Note: the PDK is modified. The flow below ran on ASAP7 with modified .lib files, in which the cells' delays, pin capacitances and power were randomly rescaled. The results are therefore not those of the original ASAP7. The other PDK files (.lef, .gds, wire RC) are unchanged.

## src/rtl/id_scoreboard.sv

```systemverilog
// Decode-stage register scoreboard: tracks int/FP destinations owned by in-flight
// long-latency operations and stalls decode on RAW, WAW or capacity hazards.
module id_scoreboard #(
   parameter  int MAX_INFLIGHT = 4,
   parameter  int CNT_W        = 32,
   localparam int IF_W         = $clog2(MAX_INFLIGHT + 1)
) (
   input  logic             clk,
   input  logic             rst,
   input  logic             D_valid,
   input  logic             flush,
   input  logic [4:0]       D_rs1,
   input  logic [4:0]       D_rs2,
   input  logic [4:0]       D_rd,
   input  logic [4:0]       D_rs1_f,
   input  logic [4:0]       D_rs2_f,
   input  logic [4:0]       D_rd_f,
   input  logic             D_use_rs1,
   input  logic             D_use_rs2,
   input  logic             D_use_rs1_f,
   input  logic             D_use_rs2_f,
   input  logic             D_reg_write_enable,
   input  logic             D_reg_write_enable_f,
   input  logic             D_long,
   input  logic             W_write_enable,
   input  logic             W_write_enable_f,
   input  logic [4:0]       W_rd,
   output logic             D_stall,
   output logic             D_issue,
   output logic [IF_W-1:0]  inflight,
   output logic             full,
   output logic [CNT_W-1:0] stall_count
);

   logic [31:0]     busy_i;
   logic [31:0]     busy_f;
   logic [31:0]     busy_i_nxt;
   logic [31:0]     busy_f_nxt;
   logic [IF_W-1:0] inflight_nxt;
   logic            live;
   logic            raw;
   logic            waw;
   logic            cap;
   logic            hazard;
   logic            set_i;
   logic            set_f;
   logic            clr_i;
   logic            clr_f;

   // Reset blocks decode outright so nothing issues against a scoreboard being cleared.
   assign live = D_valid & ~flush & ~rst;

   assign raw = (D_use_rs1   & busy_i[D_rs1])
              | (D_use_rs2   & busy_i[D_rs2])
              | (D_use_rs1_f & busy_f[D_rs1_f])
              | (D_use_rs2_f & busy_f[D_rs2_f]);

   assign waw = (D_reg_write_enable   & busy_i[D_rd])
              | (D_reg_write_enable_f & busy_f[D_rd_f]);

   assign cap    = D_long & (D_reg_write_enable | D_reg_write_enable_f) & full;
   assign hazard = raw | waw | cap;

   assign D_stall = live & hazard;
   assign D_issue = live & ~hazard;

   assign set_i = D_issue & D_long & D_reg_write_enable & (D_rd != 5'd0);
   assign set_f = D_issue & D_long & D_reg_write_enable_f;
   assign clr_i = W_write_enable   & busy_i[W_rd];
   assign clr_f = W_write_enable_f & busy_f[W_rd];

   always_comb begin
      // NOTE: defaults first so every path assigns every bit; otherwise a latch is inferred.
      busy_i_nxt = busy_i;
      busy_f_nxt = busy_f;
      if (clr_i) busy_i_nxt[W_rd]   = 1'b0;
      if (clr_f) busy_f_nxt[W_rd]   = 1'b0;
      if (set_i) busy_i_nxt[D_rd]   = 1'b1;
      if (set_f) busy_f_nxt[D_rd_f] = 1'b1;
      busy_i_nxt[0] = 1'b0;
   end

   // Every busy bit is exactly one outstanding write, so the count tracks sets minus clears.
   assign inflight_nxt = inflight + IF_W'(set_i) + IF_W'(set_f)
                       - IF_W'(clr_i) - IF_W'(clr_f);

   always_ff @(posedge clk) begin
      // NOTE: non-blocking assignments keep every register sampling pre-edge values.
      if (rst) begin
         // NOTE: busy vectors are reset too; stale ownership would stall decode forever.
         busy_i      <= '0;
         busy_f      <= '0;
         inflight    <= '0;
         full        <= 1'b0;
         stall_count <= '0;
      end else begin
         busy_i   <= busy_i_nxt;
         busy_f   <= busy_f_nxt;
         inflight <= inflight_nxt;
         full     <= (inflight_nxt == IF_W'(MAX_INFLIGHT));
         if (D_stall && (stall_count != '1))
            stall_count <= stall_count + CNT_W'(1);
      end
   end

endmodule

```

## config.mk

```make
export PLATFORM = asap7
export DESIGN_NAME = id_scoreboard
export DESIGN_NICKNAME = d
export VERILOG_FILES = /design/src/rtl/id_scoreboard.sv
export SDC_FILE = /design/constraint.sdc
export NUM_CORES = 1
export LEC_CHECK = 0
export ABC_CLOCK_PERIOD_IN_PS = 2450
export BUFFER_PORTS_ARGS = -buffer_cell BUFx3_ASAP7_75t_R
export CORE_MARGIN = 0.75
export CORE_UTILIZATION = 50
export CORNER = TC
export DETAILED_ROUTE_END_ITERATION = 10
export PLACE_DENSITY = 0.71
export SYNTH_ARGS = -nofsm -noshare
export SYNTH_HDL_FRONTEND = slang
export SYNTH_SLANG_ARGS = --single-unit
export TC_NLDM_LIB_FILES = /design/modified/asap7sc7p5t_AO_RVT_TT_nldm_211120.lib /design/modified/asap7sc7p5t_INVBUF_RVT_TT_nldm_220122.lib /design/modified/asap7sc7p5t_OA_RVT_TT_nldm_211120.lib /design/modified/asap7sc7p5t_SIMPLE_RVT_TT_nldm_211120.lib /design/modified/asap7sc7p5t_SEQ_RVT_TT_nldm_220123.lib
export TNS_END_PERCENT = 100
```

## constraint.sdc

```tcl
# times in ps, capacitances in fF
create_clock -name clk -period 2450 [get_ports clk]
set_input_delay 612.5 -clock clk [delete_from_list [all_inputs] [get_ports clk]]
set_output_delay 612.5 -clock clk [all_outputs]
set_load 5 [all_outputs]
```

## asap7_excerpts/config.mk

```make
# From asap7/config.mk (excerpt)
# A value set with ?= is a default, which the design's own settings replace.
export DONT_USE_CELLS          = *x1p*_ASAP7* *xp*_ASAP7*
export DONT_USE_CELLS          += SDF* ICG*
export MIN_ROUTING_LAYER       ?= M2
export MIN_CLK_ROUTING_LAYER   ?= M4
export MAX_ROUTING_LAYER       ?= M7
```

## asap7_excerpts/tech.lef

```lef
# From asap7/lef/asap7_tech_1x_201209.lef (excerpt)
LAYER M1
  TYPE ROUTING ;
  DIRECTION VERTICAL ;
  PITCH 0.036 ;
  WIDTH 0.018 ;
END M1
LAYER M2
  TYPE ROUTING ;
  DIRECTION HORIZONTAL ;
  WIDTH 0.018 ;
  PITCH 0.045 0.036 ;
END M2
LAYER M3
  TYPE ROUTING ;
  DIRECTION VERTICAL ;
  PITCH 0.036 ;
  WIDTH 0.018 ;
END M3
LAYER M4
  TYPE ROUTING ;
  DIRECTION HORIZONTAL ;
  PITCH 0.048 ;
  WIDTH 0.024 ;
END M4
LAYER M5
  TYPE ROUTING ;
  DIRECTION VERTICAL ;
  PITCH 0.048 ;
  WIDTH 0.024 ;
END M5
LAYER M6
  TYPE ROUTING ;
  DIRECTION HORIZONTAL ;
  PITCH 0.064 ;
  WIDTH 0.032 ;
END M6
LAYER M7
  TYPE ROUTING ;
  DIRECTION VERTICAL ;
  PITCH 0.064 ;
  WIDTH 0.032 ;
  TYPE ROUTING ;
  DIRECTION VERTICAL ;
END M7
# From asap7/lef/asap7sc7p5t_28_R_1x_220121a.lef (excerpt)
SITE asap7sc7p5t
  CLASS CORE ;
  SIZE 0.054 BY 0.270 ;
END asap7sc7p5t
```

## asap7_excerpts/setRC.tcl

```tcl
# From asap7/setRC.tcl (excerpt)
# kohm/um and fF/um, for estimates until the routed wires are extracted.
set_layer_rc -layer M2 -resistance 4.62311E-02 -capacitance 1.84542E-01
set_layer_rc -layer M3 -resistance 3.63251E-02 -capacitance 1.53955E-01
set_layer_rc -layer M4 -resistance 2.03083E-02 -capacitance 1.89434E-01
set_layer_rc -layer M5 -resistance 1.93005E-02 -capacitance 1.71593E-01
set_layer_rc -layer M6 -resistance 1.18619E-02 -capacitance 1.76146E-01
set_layer_rc -layer M7 -resistance 1.25311E-02 -capacitance 1.47030E-01
set_wire_rc -signal -resistance 3.23151E-02 -capacitance 1.73323E-01
set_wire_rc -clock -resistance 5.13971E-02 -capacitance 1.44549E-01
```

## asap7_excerpts/modified/cells.lib

```liberty
/* modified .lib (not the original values) */
/* Excerpt of the modified library that the flow read. Cells: for some kinds of gate, the type with
   the most total area after synthesis (run 1). Some cells of the worst setup path after synthesis
   (run 1) are included. Delay tables are given for some arcs of that path, cut to the rows and
   columns near its slews and loads. Further tables are examples, with their first few index points
   only. All files have the units and conditions of the first. Other cells, attributes and tables
   are omitted. */
/* /design/modified/asap7sc7p5t_AO_RVT_TT_nldm_211120.lib (modified) */
library (asap7sc7p5t_AO_RVT_TT_nldm_211120) {
  delay_model : table_lookup;
  capacitive_load_unit (1,ff);
  leakage_power_unit : "1pW";
  time_unit : "1ps";
  voltage_unit : "1V";
  nom_voltage : 0.7;
  lu_table_template (delay_template_7x7_x1) {
    variable_1 : input_net_transition;
    variable_2 : total_output_net_capacitance;
  }
  cell (AO21x1_ASAP7_75t_R) {
    area : 0.08748;
    leakage_power () {
      value : 116.48;
    }
    pin (Y) {
      direction : output;
      function : "(A1 * A2) + (B)";
      max_capacitance : 46.08;
      timing () {
        related_pin : "A2";
        timing_sense : positive_unate;
        timing_type : combinational;
        cell_fall (delay_template_7x7_x1) {
          index_1 ("10, 20");
          index_2 ("0.72, 1.44");
          values ( \
            "25.4011, 29.1763", \
            "29.1732, 32.938" \
          );
        }
      }
    }
    pin (A1) {
      direction : input;
      capacitance : 0.600507;
    }
    pin (A2) {
      direction : input;
      capacitance : 0.615622;
    }
    pin (B) {
      direction : input;
      capacitance : 0.616396;
    }
  }
}
/* /design/modified/asap7sc7p5t_INVBUF_RVT_TT_nldm_220122.lib (modified) */
library (asap7sc7p5t_INVBUF_RVT_TT_nldm_211120) {
  lu_table_template (delay_template_7x7_x1) {
    variable_1 : input_net_transition;
    variable_2 : total_output_net_capacitance;
  }
  cell (BUFx2_ASAP7_75t_R) {
    area : 0.0729;
    leakage_power () {
      value : 159.618;
    }
    pin (Y) {
      direction : output;
      function : "A";
      max_capacitance : 92.16;
    }
    pin (A) {
      direction : input;
      capacitance : 0.502222;
    }
  }
  cell (BUFx3_ASAP7_75t_R) {
    area : 0.08748;
    pin (Y) {
      direction : output;
      function : "A";
      max_capacitance : 92.16;
      timing () {
        related_pin : "A";
        timing_sense : positive_unate;
        timing_type : combinational;
        cell_fall (delay_template_7x7_x1) {
          index_1 ("10, 20");
          index_2 ("2.88, 5.76, 11.52");
          values ( \
            "20.7721, 24.5668, 31.3062", \
            "24.4788, 28.2525, 34.8209" \
          );
        }
      }
    }
    pin (A) {
      direction : input;
      capacitance : 0.591815;
    }
  }
  cell (INVx1_ASAP7_75t_R) {
    area : 0.04374;
    leakage_power () {
      value : 52.6936;
    }
    pin (Y) {
      direction : output;
      function : "!A";
      max_capacitance : 46.08;
      timing () {
        related_pin : "A";
        timing_sense : negative_unate;
        timing_type : combinational;
        cell_rise (delay_template_7x7_x1) {
          index_1 ("5, 10, 20");
          index_2 ("0.72, 1.44, 2.88");
          values ( \
            "11.1896, 15.9428, 25.2323", \
            "14.093, 18.8178, 28.0469", \
            "18.781, 24.7351, 34.2867" \
          );
        }
      }
    }
    pin (A) {
      direction : input;
      capacitance : 0.874098;
    }
  }
}
/* /design/modified/asap7sc7p5t_OA_RVT_TT_nldm_211120.lib (modified) */
library (asap7sc7p5t_OA_RVT_TT_nldm_211120) {
  lu_table_template (delay_template_7x7_x1) {
    variable_1 : input_net_transition;
    variable_2 : total_output_net_capacitance;
  }
  power_lut_template (power_template_7x7_x1) {
    variable_1 : input_transition_time;
    variable_2 : total_output_net_capacitance;
  }
  cell (OA211x2_ASAP7_75t_R) {
    area : 0.11664;
    leakage_power () {
      value : 166.368;
    }
    pin (Y) {
      direction : output;
      function : "(A1 * B * C) + (A2 * B * C)";
      max_capacitance : 92.16;
      timing () {
        related_pin : "A1";
        timing_sense : positive_unate;
        timing_type : combinational;
        cell_rise (delay_template_7x7_x1) {
          index_1 ("5, 10");
          index_2 ("1.44, 2.88");
          values ( \
            "25.2677, 29.289", \
            "26.6211, 30.6473" \
          );
        }
      }
      internal_power () {
        related_pin : "C";
        when : "(!A1 * A2 * B)";
        rise_power (power_template_7x7_x1) {
          index_1 ("5, 10");
          index_2 ("1.44, 2.88, 5.76");
          values ( \
            "0.217117, 0.224248, 0.23336", \
            "0.214843, 0.222135, 0.231873" \
          );
        }
      }
    }
    pin (A1) {
      direction : input;
      capacitance : 0.517378;
    }
    pin (A2) {
      direction : input;
      capacitance : 0.547922;
    }
    pin (B) {
      direction : input;
      capacitance : 0.417441;
    }
    pin (C) {
      direction : input;
      capacitance : 0.428721;
    }
  }
}
/* /design/modified/asap7sc7p5t_SIMPLE_RVT_TT_nldm_211120.lib (modified) */
library (asap7sc7p5t_SIMPLE_RVT_TT_nldm_211120) {
  lu_table_template (delay_template_7x7_x1) {
    variable_1 : input_net_transition;
    variable_2 : total_output_net_capacitance;
  }
  power_lut_template (power_template_7x7_x1) {
    variable_1 : input_transition_time;
    variable_2 : total_output_net_capacitance;
  }
  cell (AND3x1_ASAP7_75t_R) {
    area : 0.08748;
    leakage_power () {
      value : 143.079;
    }
    pin (Y) {
      direction : output;
      function : "(A * B * C)";
      max_capacitance : 46.08;
      timing () {
        related_pin : "A";
        timing_sense : positive_unate;
        timing_type : combinational;
        cell_rise (delay_template_7x7_x1) {
          index_1 ("5, 10");
          index_2 ("0.72, 1.44, 2.88");
          values ( \
            "28.2551, 33.1344, 41.4789", \
            "29.9267, 34.867, 43.1157" \
          );
        }
      }
    }
    pin (A) {
      direction : input;
      capacitance : 0.57796;
    }
    pin (B) {
      direction : input;
      capacitance : 0.541955;
    }
    pin (C) {
      direction : input;
      capacitance : 0.541244;
    }
  }
  cell (FAx1_ASAP7_75t_R) {
    area : 0.20412;
    leakage_power () {
      value : 188.848;
    }
    pin (CON) {
      direction : output;
      function : "(!A * !B) + (!A * !CI) + (!B * !CI)";
      max_capacitance : 46.08;
      timing () {
        related_pin : "A";
        timing_sense : negative_unate;
        timing_type : combinational;
        cell_rise (delay_template_7x7_x1) {
          index_1 ("5, 10");
          index_2 ("0.72, 1.44");
          values ( \
            "20.5951, 26.6365", \
            "22.3106, 28.4097" \
          );
        }
      }
    }
    pin (SN) {
      direction : output;
      function : "(A * B * !CI) + (A * !B * CI) + (!A * B * CI) + (!A * !B * !CI)";
      max_capacitance : 46.08;
    }
    pin (A) {
      direction : input;
      capacitance : 2.37505;
    }
    pin (B) {
      direction : input;
      capacitance : 2.59572;
    }
    pin (CI) {
      direction : input;
      capacitance : 1.9428;
    }
  }
  cell (NAND2x1_ASAP7_75t_R) {
    area : 0.08748;
    leakage_power () {
      value : 131.379;
    }
    pin (Y) {
      direction : output;
      function : "(!A) + (!B)";
      max_capacitance : 46.08;
      timing () {
        related_pin : "A";
        timing_sense : negative_unate;
        timing_type : combinational;
        cell_rise (delay_template_7x7_x1) {
          index_1 ("5, 10");
          index_2 ("0.72, 1.44, 2.88");
          values ( \
            "10.1696, 13.0745, 18.7403", \
            "11.8506, 14.8509, 20.4979" \
          );
        }
      }
      internal_power () {
        related_pin : "B";
        rise_power (power_template_7x7_x1) {
          index_1 ("5, 10, 20");
          index_2 ("0.72, 1.44");
          values ( \
            "0.236552, 0.245962", \
            "0.227246, 0.234618", \
            "0.21804, 0.223649" \
          );
        }
      }
    }
    pin (A) {
      direction : input;
      capacitance : 1.0793;
    }
    pin (B) {
      direction : input;
      capacitance : 1.07946;
    }
  }
  cell (NOR2x1_ASAP7_75t_R) {
    area : 0.08748;
    leakage_power () {
      value : 141.969;
    }
    pin (Y) {
      direction : output;
      function : "(!A * !B)";
      max_capacitance : 46.08;
      timing () {
        related_pin : "B";
        timing_sense : negative_unate;
        timing_type : combinational;
        cell_rise (delay_template_7x7_x1) {
          index_1 ("20, 40");
          index_2 ("2.88, 5.76, 11.52");
          values ( \
            "28.7586, 43.7526, 73.5087", \
            "37.0546, 52.4649, 82.2976" \
          );
        }
      }
    }
    pin (A) {
      direction : input;
      capacitance : 1.30177;
    }
    pin (B) {
      direction : input;
      capacitance : 1.32233;
    }
  }
  cell (OR3x1_ASAP7_75t_R) {
    area : 0.08748;
    leakage_power () {
      value : 118.544;
    }
    pin (Y) {
      direction : output;
      function : "(A) + (B) + (C)";
      max_capacitance : 46.08;
      timing () {
        related_pin : "C";
        timing_sense : positive_unate;
        timing_type : combinational;
        cell_fall (delay_template_7x7_x1) {
          index_1 ("20, 40");
          index_2 ("0.72, 1.44");
          values ( \
            "35.2136, 39.2724", \
            "39.381, 43.4797" \
          );
        }
      }
    }
    pin (A) {
      direction : input;
      capacitance : 0.591509;
    }
    pin (B) {
      direction : input;
      capacitance : 0.553062;
    }
    pin (C) {
      direction : input;
      capacitance : 0.553348;
    }
  }
  cell (XNOR2x2_ASAP7_75t_R) {
    area : 0.16038;
    leakage_power () {
      value : 222.345;
    }
    pin (Y) {
      direction : output;
      function : "(A * B) + (!A * !B)";
      max_capacitance : 92.16;
      timing () {
        related_pin : "A";
        timing_sense : positive_unate;
        timing_type : combinational;
        when : "B";
        cell_rise (delay_template_7x7_x1) {
          index_1 ("5, 10");
          index_2 ("1.44, 2.88");
          values ( \
            "23.6847, 27.6819", \
            "24.9335, 28.9302" \
          );
        }
      }
    }
    pin (A) {
      direction : input;
      capacitance : 1.34226;
    }
    pin (B) {
      direction : input;
      capacitance : 1.29768;
    }
  }
}
/* /design/modified/asap7sc7p5t_SEQ_RVT_TT_nldm_220123.lib (modified) */
library (asap7sc7p5t_SEQ_RVT_TT_nldm_220123) {
  lu_table_template (delay_template_7x7) {
    variable_1 : input_net_transition;
    variable_2 : total_output_net_capacitance;
  }
  power_lut_template (passive_power_template_7x1) {
    variable_1 : input_transition_time;
  }
  cell (DFFHQNx1_ASAP7_75t_R) {
    area : 0.2916;
    leakage_power () {
      value : 252.711;
    }
    pin (QN) {
      direction : output;
      function : "IQN";
      max_capacitance : 46.08;
      timing () {
        related_pin : "CLK";
        timing_sense : non_unate;
        timing_type : rising_edge;
        cell_rise (delay_template_7x7) {
          index_1 ("5, 10, 20");
          index_2 ("0.72, 1.44, 2.88");
          values ( \
            "72.2038, 79.7081, 91.9301", \
            "74.8614, 82.3741, 94.5988", \
            "79.8792, 87.3941, 99.6174" \
          );
        }
      }
    }
    pin (CLK) {
      direction : input;
      capacitance : 0.598167;
      internal_power () {
        when : "(!D * !QN)";
        fall_power (passive_power_template_7x1) {
          index_1 ("5, 10");
          values ( \
            "0.59679, 0.593221" \
          );
        }
      }
    }
    pin (D) {
      direction : input;
      capacitance : 0.704116;
    }
    ff (IQN,IQNN) {
      clocked_on : "CLK";
      next_state : "!D";
    }
  }
}
```

Results with the modified .lib:
# == The excerpt's cells in the synthesized netlist (run 1) ==
# synth_cells_by_type
lib_cell,count,area_um2
DFFHQNx1,99,28.868
OA211x2,108,12.597
NAND2x1,131,11.460
AO21x1,106,9.273
BUFx2,98,7.144
AND3x1,66,5.774
INVx1,121,5.293
OR3x1,54,4.724
NOR2x1,24,2.100
BUFx3,7,0.612
XNOR2x2,3,0.481
FAx1,2,0.408
other types (28),264,29.554
all cells,1083,118.288

# == Worst setup path after synthesis (run 1), arc by arc ==
# Ideal clock, no wire load.
# synth_path_start
kind,input to output
input_arrival_ps,612.5
# synth_path_arcs
lib_cell,arc,edges,in_slew_ps,fanout,output_load_fF,arc_delay_ps,out_arrival_ps
BUFx3,A to Y,rise to rise,0.0,8,6.99,22.1,634.6
BUFx3,A to Y,rise to rise,24.8,10,11.27,36.1,670.7
NOR2x1,B to Y,rise to fall,37.3,1,0.62,18.9,689.6
AO21x1,B to Y,fall to fall,29.2,1,0.62,32.7,722.3
AO21x1,A2 to Y,fall to fall,12.3,1,0.45,24.8,747.1
AO32x1,A2 to Y,fall to fall,10.3,1,0.57,35.8,782.9
OR4x1,D to Y,fall to fall,13.9,1,0.56,42.4,825.3
AO221x1,B1 to Y,fall to fall,14.6,2,1.68,42.4,867.7
OR3x1,C to Y,fall to fall,23.2,2,1.06,37.8,905.5
BUFx3,A to Y,fall to fall,16.2,10,5.38,26.3,931.8
BUFx3,A to Y,fall to fall,16.9,10,8.62,30.4,962.2
NOR2x1,B to Y,fall to rise,24.0,1,5.00,41.5,1003.7
# synth_path_end
arrival_ps,1003.7
required_time_ps,1837.5
path_slack_ps,833.8

Results with the modified .lib:
==> key figures, run 1 <==
Route
  – Post-detailed-route via-to-cell ratio: 8.128
  – Mean routed wirelength per cell: 2.341 um
  – Initial drt markers: 333
  – Routed vias: 9,697
  – Sum of routed wire length over all layers: 2793 um
  – Count of antenna-violating nets left after detailed routing: 0
  – Drt drc: 0
  – Number of detailed-route iterations in the first pass: 4

Power
  – Sw Pwr: 0.03507 mW
  – Power Density: 937.4 nW/um2
  – Clock network power share: 31.8%
  – Int Power: 0.08025 mW
  – Fraction of power spent switching nets: 30.38%
  – Sequential share of power: 43.7%
  – Combinational share of power: 24.5%
  – Largest voltage drop on the vdd net: 0.3764 mV
  – Static power due to leakage: 131.9 nW

Synthesis
  – Synth Cell Area: 118.3 um2
  – Number of warning messages in the yosys log: 1
  – Cell types occupying the most area after synthesis: DFFHQNx1 (24%), OA211x2 (11%), NAND2x1 (9.7%)
  – Distinct cells, synth: 40
  – Per-instance average area after synthesis: 0.1092 um2
  – Register area share after synthesis: 24.41%
  – Top cell type's share of synthesized area: 24.41%
  – Cell accounting for the most synthesized area: DFFHQNx1
  – Synthesis-stage register bit count: 99
  – Post-Synthesis Net Count: 1,133
  – Post-Synthesis Cells: 1,083

Die
  – Boundary pin count: 86
  – Core Box Area: 231.9 um2
  – Die ar.: 284.9 um2
  – Die Height: 16.88 um
  – Die Width: 16.88 um
  – Standard-cell row count: 56
  – Starting density of the core: 51.01%

Timing
  – Max-slew violations: 0
  – Hold violation count in the final report: 0
  – Largest clock skew in the final design: 6.808 ps
  – Final cycle utilization of the critical path: 69.04%
  – Post-layout min period: 1691 ps
  – Max-Slew Margin vs Limit: 21.60%
  – Worst slack on hold paths: 86.25 ps
  – Setup repair after global routing missed its margin: no
  – Transition time at the pin with the least slew margin: 250.9 ps
  – Fmax achieved: 0.5912 GHz
  – Total negative slack: 0 ps
  – Setup-violating endpoint count in the final report: 0

Placement
  – RD Place Congestion: 0.6309
  – Total of buffers placed on input and output ports: 85
  – Detailed placement HPWL: 2063 um

Final layout
  – Proportion of layout cells with a drive suffix above 1: 31.45%
  – Area growth syn-to-layout: 4.129%
  – ANT cells: 0
  – Total Nets Final: 1,126

Clock network
  – Buffer type at the clock tree root: BUFx4
  – TritonCTS clock tree: built
  – CTS sink count: 99
  – Clock insertion delay at the later pin of the skew report: 72 ps
  – Post-CTS setup buffers: 0
  – Clock Pin Slew Worst Setup and Hold Paths: 35 ps
  – H-tree depth reported by CTS: 3
  – Number of buffers created by CTS: 9
  – Quantity of hold-fixing buffers added after cts: 0
  – Max Root-Sink Buffers: 2
  – Post-cts gate resize count: 0

Worst setup path
  – Kind of cell with the highest combined delay on the critical path: compound AO/OA/AOI/OAI gates
  – Critical path cell sequence: BUFx3, INVx1, OA211x2, OR3x1, AO32x1, OA21x2, AO221x1, OR3x1, NOR2x1, BUFx3
  – Maximum single-stage delay on the critical path: 100 ps
  – Endpoint class of the critical path: output port
  – Crit path buffers/inverters: 3
  – Worst Path Max Fanout: 21
  – Endpoint required time on the critical path: 1838 ps
  – Standard cell with the maximum stage delay on the critical path: OR3x1
  – Worst setup path class: input port to output port
  – Worst Setup Start Kind: input port
  – Data arrival time of the critical path: 1079 ps

Worst hold path
  – HP Class: flop to flop

GRT
  – Global-route usage over all layers: 11.69%
  – Final global-route overflow total: 0
  – Wire length of the first global-routing pass: 4268 um
  – Maximum number of pins on one net before global-route repair: 82
  – Vias in the first global route: 8,391

Run
  – Count of maximum capacitance violations: 0

Outcome
  – Outcome: complete, no violations
## routing by layer
layer / global-route usage [%] / wire (um)
M7: 0 / 0
M3: 23.62 / 1360
M5: 2.012 / 52
M2: 28.37 / 1050
M6: 0 / 3
M4: 2.755 / 326
## logic make-up (layout without fill, tap and decap cells)
logic type	Yosys count	in the layout	share of synthesized area, %
buffers and inverters	228	226	11.28
AND/OR/NAND/NOR	415	415	32.17
AO/OA/AOI/OAI	336	336	31.39
adder cells (fa/ha/maj)	2	2	0.3451
flip-flops	99	99	24.41
XOR/XNOR	3	3	0.4068
## cells in the final DEF, fill, tap and decap left out, types with 2 or more instances in the layout
master and instances:
AND2x2 31, AND3x1 66, AND3x2 2, AND4x1 14, AND5x1 4, AO21x1 106, AO221x1 5, AO31x2 3
AO32x1 3, AOI211x1 3, AOI21x1 6, AOI221x1 6, BUFx3 89, BUFx4 9, DFFHQNx1 99, FAx1 2
INVx1 120, INVx2 2, INVx3 2, NAND2x1 131, NAND3x1 4, NOR2x1 24, NOR2x2 2, OA211x2 108
OA21x2 33, OAI21x1 57, OAI22x1 3, OR2x2 45, OR3x1 54, OR4x1 26, OR5x1 6, XNOR2x2 3
## Yosys cell counts (all sizes together)
cell / instances
OR4: 26
AND2: 33
AO31: 3
INV: 121
NAND3: 4
DFFHQN: 99
AND3: 69
AOI211: 3
NAND2: 132
NOR2: 26
AND4: 14
AOI21: 6
AO21: 106
OR2: 45
AO22: 1
OAI22: 3
AO32: 3
OAI21: 57
OR5: 7
AND5: 4
AO221: 5
OA31: 1
OA21: 33
XNOR2: 3
FA: 2
NOR3: 1
BUF: 107
OR3: 54
OA211: 108
AOI221: 6
OA221: 1
## power by group through the flow
stage / combinational [mW] / sequential [mW] / clock (mW)
2_1_floorplan: 0.0242 / 0.0527 / 0
3_3_place_gp: 0.0279 / 0.0528 / 0
3_5_place_dp: 0.0280 / 0.0528 / 0
4_1_cts: 0.0280 / 0.0505 / 0.0372
5_1_grt: 0.0292 / 0.0505 / 0.0385
6_report: 0.0282 / 0.0505 / 0.0367
## state kept, by name (all words and copies together), names as in the netlist
register     flops
stall_count     32
busy_f          32
inflight         3
full             1
busy_i          31
## through the flow
stage	util [%]	instances	setup slack (ps)	power (mW)	cell area, um2
global placement	52.31	1177	772.1	0.08067	121.3
floorplan	-	1083	833.8	0.07696	118.3
detailed placement	52.31	1177	768.1	0.08076	121.3
global route	53.12	1193	747.5	0.1182	123.2
finish	53.12	1193	758.5	0.1155	123.2
CTS	53.12	1193	767.8	0.1157	123.2
## final cells by class
class	instances	area (um2)
fill	1300	108.7
clock buffer	10	1.123
multi-input combinational	756	76.08
inverter	121	5.307
clock inverter	6	0.7436
tap	112	3.266
sequential	99	28.87
timing repair buffer	89	7.786
## final timing paths
| path | endpoint | start | slack (ps) | cells after the start |
|---|---|---|---|---|
| worst max register to register | full | busy_f[17] | 1549 | 15 |
| worst min register to register | stall_count[31] | stall_count[31] | 86 | 1 |
| worst max-delay path | D_issue | D_rs1[0] | 759 | 10 |
| worst min-delay path | stall_count[31] | stall_count[31] | 86 | 1 |
Power figures use the tool's default switching activity.
==> run 2, diff against run 1 <==
--- a/config.mk
+++ b/config.mk
@@ -5,13 +5,14 @@
 export SDC_FILE = /design/constraint.sdc
 export NUM_CORES = 1
 export LEC_CHECK = 0
-export ABC_CLOCK_PERIOD_IN_PS = 2450
+export ABC_AREA = 1
+export ABC_CLOCK_PERIOD_IN_PS = 1390
 export BUFFER_PORTS_ARGS = -buffer_cell BUFx3_ASAP7_75t_R
 export CORE_MARGIN = 0.75
 export CORE_UTILIZATION = 50
 export CORNER = TC
 export DETAILED_ROUTE_END_ITERATION = 10
-export PLACE_DENSITY = 0.71
+export PLACE_DENSITY = 0.73
 export SYNTH_ARGS = -nofsm -noshare
 export SYNTH_HDL_FRONTEND = slang
 export SYNTH_SLANG_ARGS = --single-unit
==> constraint.sdc (replaced) <==
# times in ps, capacitances in fF
create_clock -name clk -period 1390 [get_ports clk]
set_input_delay 347.5 -clock clk [delete_from_list [all_inputs] [get_ports clk]]
set_output_delay 347.5 -clock clk [all_outputs]
set_load 5 [all_outputs]
Results with the modified .lib:
==> run 2 against run 1 <==
Global-route usage grew 0.20 points; first-iteration DRC count shrank 15%; area after synthesis grew 25%; hold slack gained 1.9 ps; sequential share of layout area shrank 4.5 points; combinational power grew 50%; sequential cell count is the same; worst setup slack lost 500 ps; final area grew 24%; register-to-register slack lost 910 ps.
==> key figures, run 2 <==
Synthesis
  – Most numerous cell types in the synthesized netlist: OAI21x1 (168), AOI21x1 (131), INVx1 (131), NAND3x1 (123), NAND2x1 (107)
  – Number of warning messages in the yosys log: 1
  – Register area share after synthesis: 19.47%
  – Synthesis-stage register bit count: 99
  – Post-Synthesis Net Count: 1,281
  – Most common cell in the synthesized netlist: OAI21x1
  – Post-Synthesis Cells: 1,231
  – Post-synthesis async set-or-reset flop share: 0%
  – Most common flop cell mapped by yosys: DFFHQNx1
  – Cell accounting for the most synthesized area: DFFHQNx1
  – Distinct cells, synth: 36
  – Cell types occupying the most area after synthesis: DFFHQNx1 (19%), NAND3x1 (13%), OAI21x1 (13%)
  – Synth Cell Area: 148.2 um2
  – Top cell type's share of synthesized area: 19.47%
  – Per-instance average area after synthesis: 0.1204 um2

Die
  – Die ar.: 350.4 um2
  – Die Height: 18.72 um
  – Standard-cell row count: 63
  – Die Width: 18.72 um
  – Starting density of the core: 50.75%
  – Boundary pin count: 86
  – Core Box Area: 292.1 um2

GRT
  – Maximum number of pins on one net before global-route repair: 72
  – Final global-route overflow total: 0
  – Wire length of the first global-routing pass: 5204 um
  – Vias in the first global route: 9,762
  – Global-route usage over all layers: 11.89%

Clock network
  – Quantity of hold-fixing buffers added after cts: 0
  – Post-cts gate resize count: 0
  – Clock Pin Slew Worst Setup and Hold Paths: 36 ps
  – H-tree depth reported by CTS: 3
  – Number of buffers created by CTS: 9
  – Buffer type at the clock tree root: BUFx4
  – Max Root-Sink Buffers: 2
  – Clock insertion delay at the later pin of the skew report: 72 ps
  – TritonCTS clock tree: built
  – CTS sink count: 99
  – Post-CTS setup buffers: 0

Timing
  – Largest clock skew in the final design: 7.311 ps
  – Hold violation count in the final report: 0
  – Setup-violating endpoint count in the final report: 0
  – Transition time at the pin with the least slew margin: 252.9 ps
  – Worst slack on hold paths: 88.12 ps
  – Max-slew violations: 0
  – Fmax achieved: 0.8810 GHz
  – Setup repair after global routing missed its margin: no
  – Max-Slew Margin vs Limit: 20.96%
  – Post-layout min period: 1135 ps
  – Total negative slack: 0 ps
  – Final cycle utilization of the critical path: 81.66%

Route
  – Initial drt markers: 282
  – Mean routed wirelength per cell: 2.485 um
  – Count of antenna-violating nets left after detailed routing: 0
  – Routed vias: 10.87k
  – Post-detailed-route via-to-cell ratio: 7.947
  – Number of detailed-route iterations in the first pass: 6
  – Drt drc: 0
  – Sum of routed wire length over all layers: 3400 um

Worst setup path
  – Worst Setup Start Kind: input port
  – Data arrival time of the critical path: 788 ps
  – Worst setup path class: input port to output port
  – Worst Path Max Fanout: 21
  – Endpoint required time on the critical path: 1043 ps
  – Endpoint class of the critical path: output port
  – Register-to-Register Path Depth: 19

Final layout
  – Total Nets Final: 1,287
  – ANT cells: 0
  – Registers with the most flip-flops: busy_f x32, stall_count x32, busy_i x31
  – Filler cells: 1,570
  – Proportion of layout cells with a drive suffix above 1: 20.61%
  – Final core occ: 52.14%
  – Most common cell after layout, fill and taps aside: OAI21x1
  – Area growth syn-to-layout: 2.744%
  – Commonest cells after routing, fill and taps aside: OAI21x1 (168), INVx1 (131), AOI21x1 (131)
  – Layout Cell Area excl Fill: 152.3 um2

Worst hold path
  – HP Class: flop to flop
  – Number of cells traversed by the worst hold path: 1

Placement
  – RD Place Congestion: 0.6136
  – Placed cell area: 150.7 um2
  – Detailed placement HPWL: 2570 um
  – Total of buffers placed on input and output ports: 85

Power
  – Total chip power: 0.1933 mW
  – Power Density: 1269 nW/um2
  – Static power due to leakage: 150.1 nW
  – Largest voltage drop on the vdd net: 0.6222 mV

Run
  – Count of maximum capacitance violations: 0

Outcome
  – Outcome: complete, no violations
## run 2: critical path, cell delays in order
cell and delay, ps:
BUFx3 39, INVx2 96, NAND2x2 70, OAI22x1 27, OAI21x1 17, NAND2x1 11
OR2x2 27, OAI21x1 18, NAND3x1 21, NOR2x1 30, NAND3x1 21, INVx1 24
BUFx3 28
## run 2: layer usage
layer / vias up / wire length, um / track usage, %
M7: - / 0 / 0
M6: 0 / 0 / 0
M5: 0 / 63 / 1.988
M4: 56 / 328 / 2.402
M3: 659 / 1736 / 25.06
M2: 5969 / 1272 / 27.99
M1: 4188 / - / -
## run 2: final cells by class
| type | instances | area (um2) | area share, % |
|---|---|---|---|
| well taps | 126 | 3.674 | 2.412 |
| inverters | 148 | 6.853 | 4.499 |
| repair buffers | 94 | 8.354 | 5.485 |
| flip-flops and latches | 99 | 28.87 | 18.95 |
| clock inverters | 6 | 0.4520 | 0.2968 |
| multi-input cells | 885 | 103.0 | 67.61 |
| clock buffers | 10 | 1.123 | 0.7371 |
## run 2: kinds of logic after synthesis
logic type,synth area share (%)
simple gates,32.04
buf+inv,11.06
fa+ha+maj,0.2754
compound gates,33.58
xor+xnor,3.570
flops,19.47
## run 2: per-stage QoR
stage | setup WS [ps] | instances
final | 254.9 | 1368
after global routing | 238.0 | 1368
after CTS | 263.4 | 1368
after detailed placement | 263.7 | 1352
after global placement | 270.7 | 1352
after floorplan | 407.8 | 1231
## run 2: worst paths after layout
check                       start               to  slack, ps
hold reg to reg   stall_count[31]  stall_count[31]         88
hold / removal    stall_count[31]  stall_count[31]         88
setup / recovery        D_rd_f[0]          D_issue        255
setup reg to reg        busy_i[7]             full        635
## run 2: where the power goes
| group | switching [mW] | internal (mW) | leakage (nW) |
|---|---|---|---|
| Sequential | 0.000176 | 0.0870 | 23.8 |
| Combinational | 0.0271 | 0.0152 | 124 |
| Clock | 0.0365 | 0.0272 | 2.12 |
==> run 3, diff against run 2 <==
--- a/config.mk
+++ b/config.mk
@@ -5,14 +5,14 @@
 export SDC_FILE = /design/constraint.sdc
 export NUM_CORES = 1
 export LEC_CHECK = 0
-export ABC_AREA = 1
-export ABC_CLOCK_PERIOD_IN_PS = 1390
+export ABC_AREA = 0
+export ABC_CLOCK_PERIOD_IN_PS = 1170
 export BUFFER_PORTS_ARGS = -buffer_cell BUFx3_ASAP7_75t_R
 export CORE_MARGIN = 0.75
 export CORE_UTILIZATION = 50
 export CORNER = TC
 export DETAILED_ROUTE_END_ITERATION = 10
-export PLACE_DENSITY = 0.73
+export PLACE_DENSITY = 0.71
 export SYNTH_ARGS = -nofsm -noshare
 export SYNTH_HDL_FRONTEND = slang
 export SYNTH_SLANG_ARGS = --single-unit
==> constraint.sdc (replaced) <==
# times in ps, capacitances in fF
create_clock -name clk -period 1170 [get_ports clk]
set_input_delay 292.5 -clock clk [delete_from_list [all_inputs] [get_ports clk]]
set_output_delay 292.5 -clock clk [all_outputs]
set_load 5 [all_outputs]
Results with the modified .lib:
==> run 3 against run 2 <==
Global-route usage about the same; core utilization up 0.88 points; largest cell class unchanged; clock-buffer cell count unchanged; total power up 24%; hold slack worse by 0.79 ps; cell count down 13%; sequential share of layout area up 4.5 points; wire length down 16%; critical path type unchanged; clock power up 17%.
==> key figures, run 3 (same netlist as run 1, synthesis figures left out) <==
Clock network
  – Clock Pin Slew Worst Setup and Hold Paths: 35 ps
  – Clock insertion delay at the later pin of the skew report: 72 ps
  – H-tree depth reported by CTS: 3
  – Post-CTS setup buffers: 0
  – Buffer type at the clock tree root: BUFx4
  – TritonCTS clock tree: built
  – Number of buffers created by CTS: 9
  – Max Root-Sink Buffers: 2
  – CTS sink count: 99
  – Post-cts gate resize count: 0
  – Quantity of hold-fixing buffers added after cts: 0

Die
  – Die Height: 16.88 um
  – Starting density of the core: 51.01%
  – Core Box Area: 231.9 um2
  – Die Width: 16.88 um
  – Standard-cell row count: 56
  – Die ar.: 284.9 um2
  – Boundary pin count: 86

Worst setup path
  – Worst Path Max Fanout: 21
  – Endpoint class of the critical path: output port
  – Endpoint required time on the critical path: 878 ps
  – Worst setup slack for register-to-register paths: 368 ps
  – Critical register-to-register path startpoint: busy_f[17]
  – Worst setup path class: input port to output port
  – Register-to-Register Path Depth: 15
  – FF-to-FF End: full
  – Worst Setup Start Kind: input port
  – Data arrival time of the critical path: 721 ps

Worst hold path
  – Hold path startpoint: stall_count[31]
  – Number of cells traversed by the worst hold path: 1
  – HP Class: flop to flop
  – Min-Delay Endpoint: stall_count[31]

GRT
  – Final global-route overflow total: 0
  – Maximum number of pins on one net before global-route repair: 83
  – Global-route usage over all layers: 11.87%
  – Vias in the first global route: 8,361
  – Wire length of the first global-routing pass: 4332 um

Timing
  – Setup-violating endpoint count in the final report: 0
  – Transition time at the pin with the least slew margin: 238.8 ps
  – Max-slew violations: 0
  – Setup repair after global routing missed its margin: no
  – Final cycle utilization of the critical path: 86.60%
  – Fmax achieved: 0.9869 GHz
  – Hold violation count in the final report: 0
  – Largest clock skew in the final design: 7.875 ps
  – Total negative slack: 0 ps
  – Post-layout min period: 1013 ps
  – Max-Slew Margin vs Limit: 25.38%
  – Post-route worst setup slack: 156.7 ps

Final layout
  – Registers with the most flip-flops: busy_f x32, stall_count x32, busy_i x31
  – Proportion of layout cells with a drive suffix above 1: 31.45%
  – Filler cells: 1,309
  – Most common cell after layout, fill and taps aside: NAND2x1
  – Area growth syn-to-layout: 3.944%
  – Total Nets Final: 1,127
  – Commonest cells after routing, fill and taps aside: NAND2x1 (131), INVx1 (120), OA211x2 (108)
  – Final non-filler cell total: 1,193
  – ANT cells: 0

Power
  – Combinational share of power: 24.8%
  – Sw Pwr: 0.07226 mW
  – Sequential share of power: 44.0%
  – Largest voltage drop on the vdd net: 0.7855 mV
  – Static power due to leakage: 131.9 nW
  – Int Power: 0.1676 mW
  – Clock network power share: 31.1%
  – Fraction of power spent switching nets: 30.11%
  – Power Density: 1952 nW/um2

Route
  – Sum of routed wire length over all layers: 2844 um
  – Initial drt markers: 237
  – Number of detailed-route iterations in the first pass: 4
  – M3 wirelength from detailed routing: 1364 um
  – Count of antenna-violating nets left after detailed routing: 0
  – Routed vias: 9,824
  – Mean routed wirelength per cell: 2.384 um
  – Post-detailed-route via-to-cell ratio: 8.235
  – Drt drc: 0
  – M4 wire length: 347 um
  – Sum of routed wire segments on M2: 1085 um

Outcome
  – Outcome: complete, no violations

Placement
  – RD Place Congestion: 0.6112
  – Detailed placement HPWL: 2085 um
  – Placed cell count: 1,178
  – Worst setup slack after placement: 132.9 ps
  – Total of buffers placed on input and output ports: 85

Run
  – Count of maximum capacitance violations: 0
[run 3: cell count changes in the layout (fill, tap and decap cells not counted), sizes merged, moves of 25 or more]
cell,before,now
AO21,14,106
NOR2,59,26
INV,154,126
XOR2,33,0
OAI21,168,57
AOI21,131,6
OR2,5,45
NAND3,124,4
OA211,6,108
OR4,1,26
[run 3: critical path, stage by stage]
cell and delay [ps]:
BUFx3 32, INVx1 63, OA211x2 60, OR3x1 32
AO32x1 37, OA21x2 24, AO221x1 44, OR3x1 39
BUFx3 39, NOR2x1 21, BUFx3 27
[run 3: metal layers]
layer	track usage, %	up-vias
M1	-	3733
M2	29.69	5270
M3	23.64	745
M4	2.630	74
M5	1.681	2
M6	0	0
M7	0	-
[run 3: worst max path at each step]
stage                     startpoint  endpoint  slack, ps  cells past startpoint
after floorplan            D_rd_f[1]      full        141                     19
after global placement      D_rs1[0]      full        147                     16
after detailed placement    D_rs1[0]      full        133                     16
after CTS                  D_rd_f[0]   D_issue        162                     11
after global routing        D_rs1[0]   D_issue        141                     11
final                       D_rs1[0]   D_issue        157                     11
[run 3: cell type report]
type / instances / area, um2 / area share, %
multi-input cells: 756 / 76.08 / 61.88
clock inverters: 5 / 0.4374 / 0.3557
repair buffers: 90 / 7.873 / 6.403
clock buffers: 10 / 1.123 / 0.9131
well taps: 112 / 3.266 / 2.656
flip-flops and latches: 99 / 28.87 / 23.48
inverters: 121 / 5.307 / 4.316
[run 3: through the flow]
step                      hold WS [ps]  utilization [%]  area (um2)  power [mW]
after global placement           88.12            52.35       121.4      0.1694
final                            87.34            53.02       123.0      0.2400
after CTS                        88.11            53.02       123.0      0.2402
after detailed placement         89.13            52.35       121.4      0.1696
after floorplan                  85.67                -       118.3      0.1610
after global routing             91.18            53.02       123.0      0.2452
[run 3: power by group through the flow]
stage	sequential, mW	combinational (mW)	clock, mW
finish	0.106	0.0596	0.0747
global route	0.106	0.0615	0.0779
CTS	0.106	0.0592	0.0752
detailed placement	0.111	0.0591	0
global placement	0.111	0.0589	0
floorplan	0.110	0.0506	0
